--- config.mk ---
export PLATFORM = ihp-sg13g2
export DESIGN_NAME = classificador_botao
export DESIGN_NICKNAME = d
export VERILOG_FILES = /design/src/rtl/classificador_botao_pkg.sv /design/src/rtl/classificador_botao_sincronizador.sv /design/src/rtl/classificador_botao.sv
export SDC_FILE = /design/constraint.sdc
export NUM_CORES = 1
export LEC_CHECK = 0
export ABC_CLOCK_PERIOD_IN_PS = 3750
export BUFFER_PORTS_ARGS = -buffer_cell sg13g2_buf_2
export CAP_MARGIN = 30
export CORE_AREA = 18 18 81 84
export DETAILED_ROUTE_END_ITERATION = 8
export DIE_AREA = 0 0 99 102
export GPL_TIMING_DRIVEN = 0
export PLACE_DENSITY = 0.74
export SETUP_SLACK_MARGIN = 0.15
export SLEW_MARGIN = 20
export SYNTH_ARGS = -nofsm -noshare
export SYNTH_HDL_FRONTEND = slang
export SYNTH_SLANG_ARGS = --single-unit
--- constraint.sdc ---
create_clock -name clk -period 3.75 [get_ports clk]
set_clock_uncertainty 0.2 [all_clocks]
set_input_delay 0.75 -clock clk [delete_from_list [all_inputs] [get_ports clk]]
set_output_delay 0.75 -clock clk [all_outputs]
set_load 0.02 [all_outputs]
--- src/rtl/classificador_botao_pkg.sv ---
// Shared types and default timing for the lamp-control slice:
// button-classifier FSM states and the default debounce/long-press lengths.
package pkg_luz;

    typedef enum logic [2:0] {
        IDLE,
        DEB_PRESS,
        PRESSED,
        DEB_RELEASE,
        WAIT_RELEASE
    } estado_t;

    localparam int DEBOUNCE_CYCLES_DEF = 4;
    localparam int LONG_CYCLES_DEF     = 20;

endpackage

--- src/rtl/classificador_botao_sincronizador.sv ---
// Two-flop synchronizer for asynchronous inputs; both stages clear on reset.
module sincronizador
    import pkg_luz::*;
#(
    parameter int WIDTH = 1
) (
    input  logic             clk,
    input  logic             rst,
    input  logic [WIDTH-1:0] din,
    output logic [WIDTH-1:0] dout
);

    logic [WIDTH-1:0] meta;

    always_ff @(posedge clk) begin
        if (rst) begin
            meta <= '0;
            dout <= '0;
        end else begin
            meta <= din;
            dout <= meta;
        end
    end

endmodule

--- src/rtl/classificador_botao.sv ---
// Classifies a raw push-button into long-press (a) and short-press (b) pulses
// and synchronizes the presence sensor into the level d.
module classificador_botao
    import pkg_luz::*;
#(
    parameter int DEBOUNCE_CYCLES = DEBOUNCE_CYCLES_DEF,
    parameter int LONG_CYCLES     = LONG_CYCLES_DEF,
    parameter int CNT_W           = $clog2(LONG_CYCLES + 1)
) (
    input  logic clk,
    input  logic rst,
    input  logic botao,
    input  logic presenca,
    output logic a,
    output logic b,
    output logic d
);

    localparam logic [CNT_W-1:0] DEB_MAX  = CNT_W'(DEBOUNCE_CYCLES - 1);
    localparam logic [CNT_W-1:0] HOLD_MAX = CNT_W'(LONG_CYCLES - 1);

    logic             botao_s;
    estado_t          state, state_n;
    logic [CNT_W-1:0] deb_cnt, deb_n;
    logic [CNT_W-1:0] hold_cnt, hold_n;
    logic             a_n, b_n;

    sincronizador #(.WIDTH(1)) u_sync_botao (
        .clk  (clk),
        .rst  (rst),
        .din  (botao),
        .dout (botao_s)
    );

    sincronizador #(.WIDTH(1)) u_sync_presenca (
        .clk  (clk),
        .rst  (rst),
        .din  (presenca),
        .dout (d)
    );

    always_ff @(posedge clk) begin
        if (rst) begin
            state    <= IDLE;
            deb_cnt  <= '0;
            hold_cnt <= '0;
            a        <= 1'b0;
            b        <= 1'b0;
        end else begin
            state    <= state_n;
            deb_cnt  <= deb_n;
            hold_cnt <= hold_n;
            a        <= a_n;
            b        <= b_n;
        end
    end

    always_comb begin
        state_n = state;
        deb_n   = deb_cnt;
        hold_n  = hold_cnt;
        a_n     = 1'b0;
        b_n     = 1'b0;

        case (state)
            IDLE: begin
                if (botao_s) state_n = DEB_PRESS;
            end
            DEB_PRESS: begin
                if (!botao_s)                state_n = IDLE;
                else if (deb_cnt == DEB_MAX) state_n = PRESSED;
                else                         deb_n   = deb_cnt + 1'b1;
            end
            PRESSED: begin
                if (botao_s && hold_cnt == HOLD_MAX) begin
                    a_n     = 1'b1;
                    state_n = WAIT_RELEASE;
                end else if (!botao_s) begin
                    state_n = DEB_RELEASE;
                end
                if (hold_cnt != HOLD_MAX) hold_n = hold_cnt + 1'b1;
            end
            DEB_RELEASE: begin
                // A release that bounces back just resumes the same hold.
                if (botao_s) begin
                    state_n = PRESSED;
                end else if (deb_cnt == DEB_MAX) begin
                    b_n     = 1'b1;
                    state_n = IDLE;
                end else begin
                    deb_n = deb_cnt + 1'b1;
                end
                if (hold_cnt != HOLD_MAX) hold_n = hold_cnt + 1'b1;
            end
            WAIT_RELEASE: begin
                if (botao_s)                 deb_n   = '0;
                else if (deb_cnt == DEB_MAX) state_n = IDLE;
                else                         deb_n   = deb_cnt + 1'b1;
            end
            default: state_n = IDLE;
        endcase

        if (state_n != state) deb_n = '0;
        if (state == DEB_PRESS && state_n == PRESSED) hold_n = '0;
    end

endmodule

==> out/qor.log, run 1 <==
qor: hold_path.hold_start u_sync_botao.meta$_SDFF_PP0_
qor: floorplanning.taps 0
qor: cts.cts_num_sinks 19
qor: layout.antennaDiodeCount 0
qor: global_routing.grt_pass1_vias 815
qor: global_routing.grt_antenna_before_repair 0
qor: yosys.syn-cell-area 0.00194 mm2
qor: timing.drv_fanout 0
qor: critical_path.cp_cell_sequence buf_1, buf_1, inv_1, and3_1, a22oi_1, nor3_2
qor: floorplanning.die_area 0.0101 mm2
qor: critical_path.timing.critical_path.slowest_cell_delay 190 ps
qor: layout.area_growth 13.2%
qor: timing.post-route-min-period 1610 ps
qor: layout.filler_free_cell_count_of_the_finished_design 151
qor: floorplanning.coreArea 0.00401 mm2
qor: global_routing.grt_util_all_layers 0.0417
qor: routing.initialDrtViolationCount 57
qor: hold_path.end_of_the_worst_hold_path u_sync_botao.dout$_SDFF_PP0_
qor: cts.clock_slew_at_the_register_clock_pins_of_the_worst_setup_and_hold_paths 50 ps
qor: placement.placement.io_buffers 5
qor: run.max_cap_violations 0
qor: critical_path.crit-reg2reg-launch state[1]$_SDFF_PP0_
qor: critical_path.criticalPathCategory input port to register
qor: yosys.yosys_reg_bits 19
qor: timing.setup_repair_after_global_routing_missed_its_margin false
qor: cts.cts_setup_buffers 0
qor: critical_path.crit_buf_inv 3
qor: critical_path.timing.rr.end deb_cnt[2]$_SDFFE_PP0P_
qor: floorplanning.die-width 99 um
qor: global_routing.pin_count_of_the_biggest_net_entering_global_routing 9
qor: cts.cts_buffer_depth 2
qor: critical_path.critical_path.top_delay_family buffers and inverters
qor: global_routing.grt_overflow_total 0
qor: critical_path.crit_path_dat 1480 ps
qor: layout.most-common-layout-cells 19 x sg13g2_dfrbpq_1, 19 x sg13g2_tiehi, 16 x sg13g2_nor2_1
qor: outcome.outcome finished clean
qor: cts.cts_root_buffer_type sg13g2_buf_2
qor: yosys.yosysWarnings 1
qor: timing.worst_slew_pin_slew 288 ps
qor: timing.setup-violations-final 0
qor: yosys.synth.lib_cells_used.distinct 28
qor: routing.wl_per_cell 17.6 um
qor: timing.max-slew-margin-rel 0.885
qor: layout.largestRegisters deb_cnt (5), hold_cnt (5), state (3)
qor: critical_path.r2r_cells 7
qor: layout.drive_gt1_frac 0.119
qor: critical_path.worst-endpoint-required 3620 ps
qor: routing.metal4_wirelength 73 um
qor: routing.drtAntennaViolNets 0
qor: routing.drc 0
qor: routing.detailroute.wirelength.metal3 1.00 mm
qor: cts.clkLatencyLatePin 190 ps
qor: power.maximum_resistive_drop_on_vdd 0.000911 V
qor: critical_path.worst-r2r-setup-slack 2260 ps
qor: critical_path.timing.critical_path.slowest_stage_cell sg13g2_a22oi_1
qor: floorplanning.start_util 0.483
qor: hold_path.hp-class register to register
qor: critical_path.setup.worst_path.start_class input port
qor: cts.cts_tree done
qor: layout.finish.net_count 156
qor: cts.cts.repair.resized 0
qor: yosys.synth_seq_area_share 0.480
qor: timing.finalMaxSlewViolations 0
qor: routing.vias_per_instance 5.37
qor: floorplanning.die_h 102 um
qor: routing.detail_route.wirelength.metal2 1.59 mm
qor: placement.post-dp-hpwl 2.01 mm
qor: floorplanning.std_cell_rows 17
qor: hold_path.worstHoldPathCells 1
qor: yosys.yosysTopAreaCell sg13g2_dfrbpq_1
qor: yosys.synth_top_area_frac 0.480
qor: timing.max_freq 620 MHz
qor: routing.detail_route.first_pass.iterations 4
qor: placement.gp_congestion 0.436
qor: power.power_density 163 mW/mm2
qor: timing.fin_crit_sh 0.430
qor: critical_path.path_max_fanout 8
qor: yosys.syn-instance-count 118
qor: timing.final.setup.tns 0 ps
qor: power.cellLeakagePower 0.121 uW
qor: floorplanning.pin_count 7
qor: routing.postRouteWirelength 2.66 mm
qor: cts.cts.hold.buffers_added 0
qor: yosys.mapped_avg_cell_area 16.4 um2
qor: timing.timing.final.hold_violations 0
qor: yosys.synth.top_cells.by_area sg13g2_dfrbpq_1 48%, sg13g2_nor2b_1 6.1%, sg13g2_nor2_1 6.0%, sg13g2_xnor2_1 3.7%, sg13g2_and3_1 3.3%
qor: cts.cts_buffers 5
qor: global_routing.wire_length_of_the_first_global_routing_pass 4.52 mm
qor: routing.num_vias 811
qor: critical_path.worst_setup_path_end_kind register
qor: cts.cts_htree_levels 2
qor: placement.place.detailed.instances 145
qor: critical_path.crit_path_frequent_cell sg13g2_buf_1
-- layer usage --
layer   vias up  GRT usage  part of all wire
Metal2      333      0.111              0.60
Metal1      458          -                 -
Metal3       20     0.0606              0.38
Metal4        0          0             0.027
Metal5        -          0                 0
-- through the flow --
step                worst slack, ps  utilization  hold WS [ps]  power, uW  instance area (um2)
floorplan                      2160            -          46.4        290                 2070
global placement               2050        0.527          49.3        293                 2110
detailed placement             1930        0.534          49.2        294                 2140
CTS                            2140        0.547          68.3        361                 2190
global route                   2090        0.547          72.2        371                 2190
finish                         2140        0.547          67.4        359                 2190
-- synth_stat cells --
cell,instances
sg13g2_a22oi_1,5
sg13g2_buf_16,1
sg13g2_or2_1,1
sg13g2_a21oi_1,5
sg13g2_dfrbpq_1,19
sg13g2_and4_1,2
sg13g2_a21oi_2,1
sg13g2_xnor2_1,5
sg13g2_buf_1,1
sg13g2_tiehi,1
sg13g2_mux2_2,1
sg13g2_a21o_1,1
sg13g2_and2_1,4
sg13g2_nor3_1,3
sg13g2_nor3_2,1
sg13g2_nand2_1,4
sg13g2_nand2b_1,3
sg13g2_inv_1,6
sg13g2_nand4_1,3
sg13g2_and3_1,5
sg13g2_nand3_1,3
sg13g2_nor2b_2,2
sg13g2_nor2_1,16
sg13g2_buf_4,2
sg13g2_xor2_1,2
sg13g2_o21ai_1,6
sg13g2_nor2b_1,13
sg13g2_nand3b_1,2
-- where the power goes --
group | total, uW | internal [uW] | switching [uW]
combinational | 14.1 | 6.12 | 7.98
clock | 69.3 | 27.3 | 41.9
sequential | 275 | 275 | 0.508
total | 359 | 308 | 50.4
-- logic make-up (layout without fill, tap and decap cells) --
group,Yosys count,count (layout),synth area share
AND/OR/NAND/NOR,62,62,0.301
multiplexers,1,1,0.0103
buffers and inverters,10,25,0.0590
other,1,19,0.00375
AO/OA/AOI/OAI,18,18,0.0935
flip-flops,19,19,0.480
XOR/XNOR,7,7,0.0524
-- layout make-up --
class                           count  area [um2]
Timing Repair Buffer                9        74.4
Sequential cell                    19         931
Tie cell                           19         138
Buffer                              4        81.6
Inverter                            6        32.7
Clock inverter                      1        5.44
Clock buffer                        5        45.4
Fill cell                         226        1820
Multi-Input combinational cell     88         885
-- how the worst max path moves through the flow --
stage / depth (start not counted) / startpoint / to / slack [ps]
2_1_floorplan: 5 / rst / deb_cnt[1]$_SDFFE_PP0P_ / 2160
3_3_place_gp: 5 / rst / deb_cnt[1]$_SDFFE_PP0P_ / 2050
3_5_place_dp: 6 / rst / deb_cnt[1]$_SDFFE_PP0P_ / 1930
4_1_cts: 6 / rst / deb_cnt[1]$_SDFFE_PP0P_ / 2140
5_1_grt: 6 / rst / deb_cnt[1]$_SDFFE_PP0P_ / 2090
6_report: 6 / rst / deb_cnt[1]$_SDFFE_PP0P_ / 2140
Power figures use the tool's default switching activity.
==> run 2: changes to the inputs <==
- ABC_CLOCK_PERIOD_IN_PS: 3750 -> 1400
- PLACE_DENSITY: 0.74 -> 0.77
- clock period: 3.75 -> 1.4 ns (I/O delays scaled with it)
==> run 2 against run 1 <==
Net effect: register-to-register slack got worse by 2200 ps; via count increased by 28%; count of clock-buffer cells in the layout unchanged; final area increased by 19%; setup slack got worse by 2100 ps; critical path depth increased by 3; die area unchanged; final cell count increased by 23%.
==> out/qor.log, run 2 (synthesized netlist as in run 1, its figures left out) <==
qor: power.power_density 374 mW/mm2 [+130%]
qor: timing.postLayoutSetupSlackWorst 24.0 ps [-2110 ps]
qor: layout.final_common_cell sg13g2_buf_1
qor: floorplanning.taps 0 [unchanged]
qor: global_routing.grt_overflow_total 0 [unchanged]
qor: placement.gp_congestion 0.436 [unchanged]
qor: cts.clock_slew_at_the_register_clock_pins_of_the_worst_setup_and_hold_paths 50 ps [about the same]
qor: timing.setup-violations-final 0 [unchanged]
qor: cts.cts_buffer_depth 2 [unchanged]
qor: timing.finalMaxSlewViolations 0 [unchanged]
qor: layout.drive_gt1_frac 0.215 [+0.0958]
qor: layout.antennaDiodeCount 0 [unchanged]
qor: routing.postRouteWirelength 4.03 mm [+51%]
qor: layout.most-common-layout-cells 31 x sg13g2_buf_1, 19 x sg13g2_tiehi, 16 x sg13g2_buf_2
qor: floorplanning.die_area 0.0101 mm2 [unchanged]
qor: timing.worst_slew_pin_slew 218 ps [-70.7 ps]
qor: placement.dp_worst_setup_slack -117 ps [-2050 ps]
qor: critical_path.worst_setup_path_end_kind register
qor: hold_path.worstHoldPathCells 2 [+1]
qor: power.power 977 uW [+170%]
qor: cts.cts_htree_levels 2 [unchanged]
qor: global_routing.grt.metal4_usage 0.00423 [+0.00423]
qor: routing.detailroute.wirelength.metal3 1.38 mm [+37%]
qor: placement.post-dp-hpwl 2.19 mm [+9.1%]
qor: routing.drtAntennaViolNets 0 [unchanged]
qor: timing.post-route-min-period 1380 ps
qor: global_routing.globalRoutemetal2Util 0.143 [+0.0315]
qor: layout.area_growth 34.8%
qor: global_routing.grt_metal3_usage 0.0613 [+0.000743]
qor: floorplanning.pin_count 7 [unchanged]
qor: floorplanning.std_cell_rows 17 [unchanged]
qor: cts.cts_buffers 5 [unchanged]
qor: routing.wl_per_cell 21.7 um [+23%]
qor: cts.clkLatencyLatePin 200 ps [about the same]
qor: global_routing.globalRoute.busiestLayer Metal2
qor: cts.cts_root_buffer_type sg13g2_buf_2
qor: floorplanning.start_util 0.483 [unchanged]
qor: routing.metal4_wirelength 494 um [+580%]
qor: floorplanning.die_h 102 um [unchanged]
qor: critical_path.criticalPathCategory register to register
qor: routing.initialDrtViolationCount 158 [+180%]
qor: global_routing.grt_util_all_layers 0.0499 [+0.00814]
qor: hold_path.hp-class input port to register
qor: critical_path.setup.worst_path.start_class register
qor: timing.fin_crit_sh 0.983
qor: floorplanning.die-width 99 um [unchanged]
qor: timing.max_freq 727 MHz
qor: power.maximum_resistive_drop_on_vdd 0.00226 V [+150%]
qor: critical_path.crit_path_dat 1250 ps [-230 ps]
qor: run.max_cap_violations 0 [unchanged]
qor: routing.drc 0 [unchanged]
qor: timing.setup_repair_after_global_routing_missed_its_margin true
qor: critical_path.worst-endpoint-required 1270 ps [-2350 ps]
qor: timing.final.setup.tns 0 ps [unchanged]
qor: global_routing.wire_length_of_the_first_global_routing_pass 5.51 mm [+22%]
qor: layout.post-route-cell-area 0.00261 mm2 [+19%]
qor: placement.dpl_cell_area 0.00214 mm2 [unchanged]
qor: global_routing.grt_pass1_vias 949 [+16%]
qor: routing.detail_route.wirelength.metal2 2.16 mm [+36%]
qor: timing.drv_fanout 0 [unchanged]
qor: critical_path.path_max_fanout 4 [-4]
qor: layout.finish.net_count 191 [+22%]
qor: layout.largestRegisters deb_cnt (5), hold_cnt (5), state (3)
qor: floorplanning.coreArea 0.00401 mm2 [unchanged]
qor: critical_path.r2r_cells 9 [+2]
qor: layout.postLayoutCoreUtil 0.652 [+0.105]
qor: timing.max-slew-margin-rel 0.913 [+0.0282]
qor: cts.cts_num_sinks 19 [unchanged]
qor: timing.timing.final.hold_violations 0 [unchanged]
qor: cts.cts_tree done
qor: outcome.outcome finished clean
qor: placement.placement.io_buffers 5 [unchanged]
qor: global_routing.grt_antenna_before_repair 0 [unchanged]
qor: routing.vias_per_instance 5.60 [+4.3%]
qor: routing.detail_route.first_pass.iterations 4 [unchanged]
qor: power.cellLeakagePower 0.106 uW [-12%]
qor: routing.num_vias 1042 [+28%]
qor: global_routing.pin_count_of_the_biggest_net_entering_global_routing 9 [unchanged]
[run 2: cell types whose count changed in the layout (fill, tap and decap cells not counted), moves of 2 or more]
| cell | change |
|---|---|
| sg13g2_buf_1 | +26 |
| sg13g2_buf_16 | +2 |
| sg13g2_buf_2 | +6 |
| sg13g2_buf_4 | -2 |
| sg13g2_buf_8 | +3 |
| sg13g2_dfrbpq_1 | -5 |
| sg13g2_dfrbpq_2 | +5 |
| sg13g2_nor2_1 | -2 |
| sg13g2_nor2_2 | +2 |
| sg13g2_nor2b_1 | -2 |
| sg13g2_nor2b_2 | +2 |
[run 2: where the power goes]
part | switching, uW | internal [uW]
combinational | 26.6 | 22.9
sequential | 1.69 | 736
clock | 116 | 73.1
total | 144 | 833
[run 2: final timing paths]
check	from	end	slack (ps)
max reg2reg	state[1]$_SDFF_PP0_	deb_cnt[1]$_SDFFE_PP0P_	20
max	state[1]$_SDFF_PP0_	deb_cnt[1]$_SDFFE_PP0P_	20
min	presenca	u_sync_presenca.meta$_SDFF_PP0_	30
min reg2reg	u_sync_presenca.meta$_SDFF_PP0_	u_sync_presenca.dout$_SDFF_PP0_	60
[run 2: final cells by class]
type	count	area (um2)
Clock inverter	1	5.44
Clock buffer	5	45.4
Tie cell	19	138
Inverter	6	34.5
Multi-Input combinational cell	88	918
Sequential cell	19	940
Fill cell	190	1400
Timing Repair Buffer	44	432
Buffer	4	99.8
[run 2: critical path, stage by stage, from the launching register on]
cell and delay, ps:
sg13g2_dfrbpq_2 210, sg13g2_buf_8 80, sg13g2_buf_16 70, sg13g2_nor2b_2 130
sg13g2_buf_2 120, sg13g2_a21oi_2 50, sg13g2_o21ai_1 120, sg13g2_a22oi_1 90
sg13g2_buf_2 120, sg13g2_nor3_2 80
[run 2: layer usage]
layer / up-vias / part of all wire
Metal1: 532 / -
Metal4: 0 / 0.12
Metal3: 66 / 0.34
Metal2: 444 / 0.54
Metal5: - / 0
[run 2: timing repair]
action / in CTS / in global routing
endpoints found under the setup margin: 12 / 12
pin swaps: 5 / 11
resized for setup: 16 / 11
hold buffers: 0 / 0
hold endpoints to repair: 0 / 0
setup buffers: 17 / 18
[run 2: metrics by stage]
stage	hold WS [ps]	instances
after floorplan	46.4	136
after global placement	47.5	141
after detailed placement	51.7	145
after CTS	26.6	168
after global routing	1.30	186
final	34.0	186
